==> config.mk <==
export PLATFORM = ihp-sg13g2
export DESIGN_NAME = cla_adder_pipe
export DESIGN_NICKNAME = d
export VERILOG_FILES = /design/src/rtl/cla_adder_pipe.sv
export SDC_FILE = /design/constraint.sdc
export NUM_CORES = 1
export LEC_CHECK = 0
export BUFFER_PORTS_ARGS = -buffer_cell sg13g2_buf_4
export CORE_ASPECT_RATIO = 0.8
export CORE_UTILIZATION = 38
export DETAILED_ROUTE_END_ITERATION = 8
export SYNTH_ARGS = -nofsm -noshare
export SYNTH_HDL_FRONTEND = slang
export SYNTH_SLANG_ARGS = --single-unit
export TNS_END_PERCENT = 30
==> constraint.sdc <==
create_clock -name clk -period 2.1 [get_ports clk]
set_input_delay 0.42 -clock clk [delete_from_list [all_inputs] [get_ports clk]]
set_output_delay 0.42 -clock clk [all_outputs]
set_load 0.01 [all_outputs]
==> src/rtl/cla_adder_pipe.sv <==
// Pipelined WIDTH-bit two-level carry-lookahead adder/subtractor
// with valid/ready handshake, overflow flag and 2- or 3-stage depth.
module cla_adder_pipe #(
  parameter int WIDTH  = 16,
  parameter int GROUP  = 4,
  parameter int STAGES = 2
) (
  input  logic             clk,
  input  logic             rst,
  input  logic             in_valid,
  output logic             in_ready,
  input  logic [WIDTH-1:0] a,
  input  logic [WIDTH-1:0] b,
  input  logic             cin,
  input  logic             sub,
  output logic             out_valid,
  input  logic             out_ready,
  output logic [WIDTH-1:0] sum,
  output logic             cout,
  output logic             ovf
);
  localparam int NG = WIDTH / GROUP;

  if (WIDTH < 4 || WIDTH > 64 || GROUP < 2 || GROUP > 8 ||
      (WIDTH % GROUP) != 0 ||
      (STAGES != 2 && STAGES != 3)) begin : g_bad_param
    $error("cla_adder_pipe: illegal WIDTH/GROUP/STAGES");
  end

  logic adv;
  assign adv      = !(out_valid && !out_ready);
  assign in_ready = adv;

  logic [WIDTH-1:0] a_d, a_q, bb_d, bb_q;
  logic             c0_d, c0_q, v1_d, v1_q;

  always_comb begin
    a_d  = a;
    bb_d = sub ? ~b : b;
    c0_d = cin ^ sub;
    v1_d = in_valid;
  end

  always_ff @(posedge clk) begin
    if (rst) begin
      a_q  <= '0;
      bb_q <= '0;
      c0_q <= 1'b0;
      v1_q <= 1'b0;
    end else if (adv) begin
      a_q  <= a_d;
      bb_q <= bb_d;
      c0_q <= c0_d;
      v1_q <= v1_d;
    end
  end

  logic [WIDTH-1:0] p_d, g_d;
  logic [NG-1:0]    pg_d, gg_d;

  always_comb begin
    logic t;
    t    = 1'b0;
    p_d  = a_q ^ bb_q;
    g_d  = a_q & bb_q;
    pg_d = '0;
    gg_d = '0;
    for (int j = 0; j < NG; j++) begin
      pg_d[j] = &p_d[j*GROUP +: GROUP];
      for (int k = 0; k < GROUP; k++) begin
        t = g_d[j*GROUP+k];
        for (int m = k + 1; m < GROUP; m++)
          t = t & p_d[j*GROUP+m];
        gg_d[j] = gg_d[j] | t;
      end
    end
  end

  logic [WIDTH-1:0] fp, fg;
  logic [NG-1:0]    fpg, fgg;
  logic             fc0, fv;

  if (STAGES == 3) begin : g_mid
    logic [WIDTH-1:0] p_q, g_q;
    logic [NG-1:0]    pg_q, gg_q;
    logic             c0m_q, vm_q;

    always_ff @(posedge clk) begin
      if (rst) begin
        p_q   <= '0;
        g_q   <= '0;
        pg_q  <= '0;
        gg_q  <= '0;
        c0m_q <= 1'b0;
        vm_q  <= 1'b0;
      end else if (adv) begin
        p_q   <= p_d;
        g_q   <= g_d;
        pg_q  <= pg_d;
        gg_q  <= gg_d;
        c0m_q <= c0_q;
        vm_q  <= v1_q;
      end
    end

    assign fp  = p_q;
    assign fg  = g_q;
    assign fpg = pg_q;
    assign fgg = gg_q;
    assign fc0 = c0m_q;
    assign fv  = vm_q;
  end else begin : g_flat
    assign fp  = p_d;
    assign fg  = g_d;
    assign fpg = pg_d;
    assign fgg = gg_d;
    assign fc0 = c0_q;
    assign fv  = v1_q;
  end

  logic [NG:0]    cg;
  logic [WIDTH:0] c;

  // Every carry is a flat sum of products; nothing ripples.
  always_comb begin
    logic t;
    t     = 1'b0;
    cg    = '0;
    c     = '0;
    cg[0] = fc0;
    for (int j = 0; j < NG; j++) begin
      t = fc0;
      for (int m = 0; m <= j; m++)
        t = t & fpg[m];
      cg[j+1] = t;
      for (int k = 0; k <= j; k++) begin
        t = fgg[k];
        for (int m = k + 1; m <= j; m++)
          t = t & fpg[m];
        cg[j+1] = cg[j+1] | t;
      end
    end
    for (int j = 0; j < NG; j++) begin
      for (int k = 0; k < GROUP; k++) begin
        t = cg[j];
        for (int m = 0; m < k; m++)
          t = t & fp[j*GROUP+m];
        c[j*GROUP+k] = t;
        for (int n = 0; n < k; n++) begin
          t = fg[j*GROUP+n];
          for (int m = n + 1; m < k; m++)
            t = t & fp[j*GROUP+m];
          c[j*GROUP+k] = c[j*GROUP+k] | t;
        end
      end
    end
    c[WIDTH] = cg[NG];
  end

  logic [WIDTH-1:0] sum_d, sum_q;
  logic             cout_d, cout_q, ovf_d, ovf_q, ov_d, ov_q;

  always_comb begin
    sum_d  = fp ^ c[WIDTH-1:0];
    cout_d = c[WIDTH];
    ovf_d  = c[WIDTH] ^ c[WIDTH-1];
    ov_d   = fv;
  end

  always_ff @(posedge clk) begin
    if (rst) begin
      sum_q  <= '0;
      cout_q <= 1'b0;
      ovf_q  <= 1'b0;
      ov_q   <= 1'b0;
    end else if (adv) begin
      sum_q  <= sum_d;
      cout_q <= cout_d;
      ovf_q  <= ovf_d;
      ov_q   <= ov_d;
    end
  end

  assign sum       = sum_q;
  assign cout      = cout_q;
  assign ovf       = ovf_q;
  assign out_valid = ov_q;

endmodule

==> results of run 1 <==
layout make-up:
type	count	area (um^2)	share of cell area, %
Multi-Input combinational cell	305	2880	40.5
Clock inverter	3	16.3	0.229
Sequential cell	53	2600	36.4
Tie cell	53	385	5.39
Clock buffer	9	131	1.83
Inverter	9	49.0	0.687
Timing Repair Buffer	90	1070	15.0
cell families (layout without fill, tap and decap cells):
kind of cell	count (synthesis)	in the layout
and+or+nand+nor	192	192
buffers and inverters	31	111
xor gates and xnor gates	47	47
other	1	53
DFF	53	53
AOI/OAI and AO/OA	65	65
muxes	1	1
registers in the layout (all words and copies together) (netlist names):
name       count
a_q           16
bb_q          16
c0_q           1
cout           1
fv             1
out_valid      1
ovf            1
sum           16
per-layer routing:
layer / vias up / routed length (um) / global-route usage [%] / share of wire (%)
Metal1: 1534 / - / - / -
Metal2: 1158 / 5550 / 14.2 / 53
Metal3: 31 / 4810 / 10.2 / 46
Metal4: 3 / 174 / 0.0881 / 1.6
Metal5: - / 25 / 0 / 0.24
power groups by stage:
stage / sequential (uW) / clock [uW] / combinational [uW]
4_1_cts: 1520 / 403 / 352
3_5_place_dp: 1540 / 0 / 349
2_1_floorplan: 1530 / 0 / 213
3_3_place_gp: 1540 / 0 / 346
5_1_grt: 1530 / 438 / 394
6_report: 1520 / 385 / 348
worst min path at each step:
stage | startpoint | to | slack (ns) | depth (start not counted)
5_1_grt | fv | out_valid | 0.32 | 2
3_3_place_gp | fv | out_valid | 0.28 | 2
2_1_floorplan | fv | out_valid | 0.27 | 2
6_report | fv | out_valid | 0.29 | 2
3_5_place_dp | fv | out_valid | 0.29 | 2
4_1_cts | fv | out_valid | 0.30 | 2
cells in the mapped netlist:
cell | number | area, um^2
sg13g2_nor4_2 | 1 | 21.8
sg13g2_xor2_1 | 24 | 348
sg13g2_and2_1 | 4 | 36.3
sg13g2_nor3_1 | 30 | 272
sg13g2_xnor2_1 | 23 | 334
sg13g2_buf_2 | 3 | 27.2
sg13g2_nand3b_1 | 1 | 12.7
sg13g2_mux2_1 | 1 | 18.1
sg13g2_a22oi_1 | 2 | 21.7
sg13g2_nand2b_1 | 2 | 18.1
sg13g2_a221oi_1 | 4 | 58.1
sg13g2_nand2_1 | 72 | 523
sg13g2_dfrbpq_1 | 53 | 2600
sg13g2_inv_1 | 9 | 49.0
sg13g2_buf_4 | 3 | 43.5
sg13g2_a21oi_1 | 39 | 354
sg13g2_nand3_1 | 6 | 54.4
sg13g2_or2_2 | 2 | 21.8
sg13g2_or2_1 | 6 | 54.4
sg13g2_or3_1 | 1 | 12.7
sg13g2_nor2b_1 | 2 | 18.1
sg13g2_or4_1 | 1 | 14.5
sg13g2_nor2_1 | 59 | 428
sg13g2_a21oi_2 | 1 | 14.5
sg13g2_dlygate4sd1_1 | 1 | 14.5
sg13g2_o21ai_1 | 15 | 136
sg13g2_a21o_2 | 1 | 14.5
sg13g2_and3_1 | 3 | 38.1
sg13g2_a21o_1 | 3 | 38.1
sg13g2_nor2_2 | 2 | 21.8
sg13g2_tiehi | 1 | 7.26
sg13g2_buf_1 | 15 | 109
critical path: stages (launching register included):
cell             delay (ns)
sg13g2_dfrbpq_1        0.25
sg13g2_xnor2_1         0.20
sg13g2_nor2_1          0.07
sg13g2_or2_1           0.11
sg13g2_a221oi_1        0.20
sg13g2_o21ai_1         0.15
sg13g2_and3_1          0.11
sg13g2_o21ai_1         0.14
sg13g2_nand2_1         0.13
sg13g2_a21oi_1         0.12
sg13g2_mux2_1          0.18
sg13g2_a21oi_1         0.07
stage by stage:
step | cell area, um^2 | utilization, % | worst slack [ns] | hold WS (ns) | total power (uW)
after floorplan | 6110 | - | 0.551 | 0.270 | 1740
after global placement | 6980 | 48.2 | 0.337 | 0.281 | 1880
after detailed placement | 6980 | 48.2 | 0.279 | 0.285 | 1890
after CTS | 7130 | 49.2 | 0.250 | 0.300 | 2280
after global routing | 7130 | 49.2 | 0.0769 | 0.320 | 2360
final | 7130 | 49.2 | 0.246 | 0.295 | 2250
==> reports/results.ini, run 1 <==
[yosys]
yosys_warnings=1
synthesis.instances=390
synth.yosys.seq_area_share_pct=45.3
synth_compound_gate_area_share_pct=11.1
post_synth_num_cell_types=32
multiplexer_share_of_the_synthesized_area_pct=0.317
syn_area_um2=5730
synth_comb_area_leader=simple AND/OR/NAND/NOR gates
yosys.area_share.simple_pct=27.0
seq_cells_post_synth=53
syn_area_per_cell_um2=14.7
post_synth_xor_area_fraction_pct=11.9

[min_path]
timing.hold.worst.class=reg -> reg

[timing]
fin_tns_setup_ns=0
finalCritPeriodShare_pct=88.3
finalSetupViolations=0
unrepaired_setup_endpoints_after_global_routing=no
final_hold_violation_count=0
timing.final.max_slew_violations=0
skew_ns=0.00776
max_freq_mhz=539
fanout_violations=0
timing.max_slew.rel_slack_pct=87.2
period_minus_slack_ns=1.85
tightest_slew_ns=0.320

[grt]
via_count_of_the_first_global_routing_pass=2961
grt_antenna_before_repair=0
grt_use_total_pct=6.03
grt_first_pass_wirelength_um=17500
pin_count_of_the_biggest_net_entering_global_routing=9
grt_remaining_overflow=0

[clocking]
cts_setup_buffers=0
cts_tree=built
cts.sink_count=53
clkLatencyLatePin_ns=0.24
clockBufferDepth=2
h-tree-depth=3
cts_resized=0
postCtsHoldBufs=0
cts_buffers=9
cts-root-buf=sg13g2_buf_4
clkTransAtPathRegs_ns=0.05

[floorplanning]
std_cell_rows=28
die_width_um=172
dieArea_um2=25000
die_height_um=145
num_io_pins=58
n_tap_cell=0
core_area_um2=14500
start_util_pct=39.6

[placed_design]
dp_hpwl_um=8530
dp_cells=510
gp_routability_congestion=0.488
buffer_ports.inserted=57

[setup_path]
r2r_slack_ns=0.25
timing.critical_path.to=sum[14]
critical_path_required_ns=2.21
timing.critical_path.from=bb_q[3]
origin_of_the_critical_flop_to_flop_path=bb_q[3]
critical_path.reg2reg.endpoint=sum[14]
worst_r2r_path_depth=11
capturing_element_type_of_the_critical_path=flop
path_max_fanout=6
timing_worst_setup_path_type=reg -> reg
critical_path.startpoint_type=flop
crit_arrival_ns=1.96

[routing]
routed_wirelength_um=10600
route.detailed.wl_per_inst_um=20.2
route.vias.total=2726
drt_iter0_markers=132
post_detailed_route_via_to_cell_ratio=5.22
route.antenna.remaining_nets=0
post-route-drc-count=0
drt_pass1_iterations=4

[final_layout]
most-common-layout-cells=72 x sg13g2_nand2_1, 66 x sg13g2_buf_4, 59 x sg13g2_nor2_1
mostFrequentLayoutCell=sg13g2_nand2_1
layoutNonFillerInstCount=522
final_net_count=559
antenna-diode-count=0
layout-area-overhead-vs-synth_pct=24.4
layout-drive-gt1-share_pct=14.2
n_fill_cell=890

[job]
max-cap-violations=0

[power]
seq_power_share_pct=67.5
vdd_drop_max_uv=4270
pwr-share-clk_pct=17.1
power.net_switching_uw=442
combPwrFrac_pct=15.5
p_leak_uw=0.487
swShare_pct=19.6
powerDensity_nw_per_um2=316
p_int_uw=1810

[outcome]
run_status=finished clean

No activity file was read; power rests on OpenSTA's default activity.
==> run 2, diff against run 1 <==
==> constraint.sdc (replaced) <==
create_clock -name clk -period 2.1 [get_ports clk]
set_input_delay 0.42 -clock clk [delete_from_list [all_inputs] [get_ports clk]]
set_output_delay 0.42 -clock clk [all_outputs]
set_load 0.1 [all_outputs]
==> reports/results.ini, run 2 (synthesized netlist as in run 1, its figures left out) <==
[outcome]
run_status=finished clean

[power]
fin_total_pwr_uw=2390  ; +6.3%
pwr-share-clk_pct=16.3  ; -0.8 points
seq_power_share_pct=63.5  ; -4.0 points
p_leak_uw=0.493  ; +1.1%
vdd_drop_max_uv=5850  ; +37%
power.net_switching_uw=581  ; +31%
swShare_pct=24.3  ; +4.6 points
p_int_uw=1810  ; +0.15%
powerDensity_nw_per_um2=337  ; +6.6%
combPwrFrac_pct=20.3  ; +4.8 points

[clocking]
postCtsHoldBufs=0  ; unchanged
cts_buffers=9  ; unchanged
cts_tree=built
clkLatencyLatePin_ns=0.24  ; about the same
cts-root-buf=sg13g2_buf_4
clockBufferDepth=2  ; unchanged
cts_setup_buffers=0  ; unchanged
cts_resized=0  ; unchanged
cts.sink_count=53  ; unchanged
h-tree-depth=3  ; unchanged
clkTransAtPathRegs_ns=0.05  ; about the same

[timing]
finalSetupViolations=0  ; unchanged
timing.final.max_slew_violations=0  ; unchanged
skew_ns=0.00999  ; +0.00224 ns
final_critical_path_setup_slack_ns=0.214  ; -0.0323 ns
period_minus_slack_ns=1.89  ; +0.0323 ns
tightest_slew_ns=0.269  ; -0.0505 ns
hold-worst-slack_ns=0.300  ; +0.00506 ns
max_freq_mhz=530  ; -1.7%
timing.max_slew.rel_slack_pct=89.3  ; +2.0 points
final_hold_violation_count=0  ; unchanged
finalCritPeriodShare_pct=89.8  ; +1.5 points
fin_tns_setup_ns=0  ; unchanged
fanout_violations=0  ; unchanged
unrepaired_setup_endpoints_after_global_routing=no

[final_layout]
n_fill_cell=880  ; -1.1%
final_net_count=556  ; -0.54%
layout-drive-gt1-share_pct=14.1  ; -0.11 points
antenna-diode-count=0  ; unchanged
most-common-layout-cells=72 x sg13g2_nand2_1, 66 x sg13g2_buf_4, 59 x sg13g2_nor2_1
layout-area-overhead-vs-synth_pct=24.0
mostFrequentLayoutCell=sg13g2_nand2_1

[floorplanning]
start_util_pct=39.6  ; unchanged
n_tap_cell=0  ; unchanged
core_area_um2=14500  ; unchanged
die_height_um=145  ; unchanged
num_io_pins=58  ; unchanged
die_width_um=172  ; unchanged
std_cell_rows=28  ; unchanged
dieArea_um2=25000  ; unchanged

[routing]
post-route-drc-count=0  ; unchanged
drt_iter0_markers=104  ; -21%
route.antenna.remaining_nets=0  ; unchanged
routed_wirelength_um=10800  ; +2.0%
drt_pass1_iterations=4  ; unchanged
route.detailed.wl_per_inst_um=20.8  ; +2.6%
post_detailed_route_via_to_cell_ratio=5.16  ; -1.2%
route.vias.total=2679  ; -1.7%

[placed_design]
dpl_worst_slack_ns=0.252  ; -0.0274 ns
gp_routability_congestion=0.490  ; +0.43%
buffer_ports.inserted=57  ; unchanged
dp_hpwl_um=8760  ; +2.7%

[setup_path]
timing_worst_setup_path_type=reg -> reg
crit_arrival_ns=1.99  ; +0.03 ns
critical_path_required_ns=2.21  ; about the same
path_max_fanout=7  ; +1
capturing_element_type_of_the_critical_path=flop
r2r_slack_ns=0.21  ; -0.03 ns
critical_path.startpoint_type=flop

[grt]
via_count_of_the_first_global_routing_pass=2897  ; -2.2%
grt_remaining_overflow=0  ; unchanged
grt_first_pass_wirelength_um=17600  ; +0.82%
grt_use_total_pct=6.06  ; +0.028 points
pin_count_of_the_biggest_net_entering_global_routing=9  ; unchanged
grt_antenna_before_repair=0  ; unchanged

[min_path]
timing.hold.worst.class=reg -> reg

[job]
max-cap-violations=0  ; unchanged

==> run 2: power groups by stage <==
| stage | clock network, uW | registers (uW) | logic (uW) |
|---|---|---|---|
| 2_1_floorplan | 0 | 1660 | 216 |
| 3_3_place_gp | 0 | 1540 | 482 |
| 3_5_place_dp | 0 | 1540 | 488 |
| 4_1_cts | 408 | 1520 | 490 |
| 5_1_grt | 445 | 1530 | 529 |
| 6_report | 389 | 1520 | 486 |
==> run 2: final timing paths <==
kind,cells past startpoint,endpoint,startpoint
max,11,sum[14],bb_q[4]
min,2,sum[12],sum[12]
min reg2reg,2,sum[12],sum[12]
max reg2reg,11,sum[14],bb_q[4]
==> run 2: per-stage QoR <==
step / instance area (um^2) / instances / utilization (%)
global placement: 6960 / 507 / 48.1
floorplan: 6110 / 442 / -
global route: 7110 / 519 / 49.1
CTS: 7110 / 519 / 49.1
finish: 7110 / 519 / 49.1
detailed placement: 6960 / 507 / 48.1
==> run 2: final cells by class <==
cell class                      count  area, um^2  area share [%]
Inverter                            9        49.0           0.689
Multi-Input combinational cell    305        2880            40.6
Tie cell                           53         385            5.41
Clock buffer                        9         131            1.84
Timing Repair Buffer               87        1050            14.7
Sequential cell                    53        2600            36.5
Clock inverter                      3        16.3           0.230
==> run 2: layer usage <==
layer | up-vias | global-route usage (%) | wire length [um]
Metal5 | - | 0 | 0
Metal4 | 0 | 0 | 109
Metal3 | 16 | 9.94 | 4670
Metal2 | 1143 | 14.7 | 5990
Metal1 | 1520 | - | -
==> run 2: worst max-delay path, stage by stage, from the launching register on <==
cell	delay, ns
sg13g2_dfrbpq_1	0.24
sg13g2_or2_1	0.14
sg13g2_o21ai_1	0.16
sg13g2_nor3_1	0.09
sg13g2_a221oi_1	0.21
sg13g2_o21ai_1	0.16
sg13g2_and3_1	0.11
sg13g2_o21ai_1	0.15
sg13g2_nand2_1	0.12
sg13g2_a21oi_1	0.11
sg13g2_mux2_1	0.18
sg13g2_a21oi_1	0.08
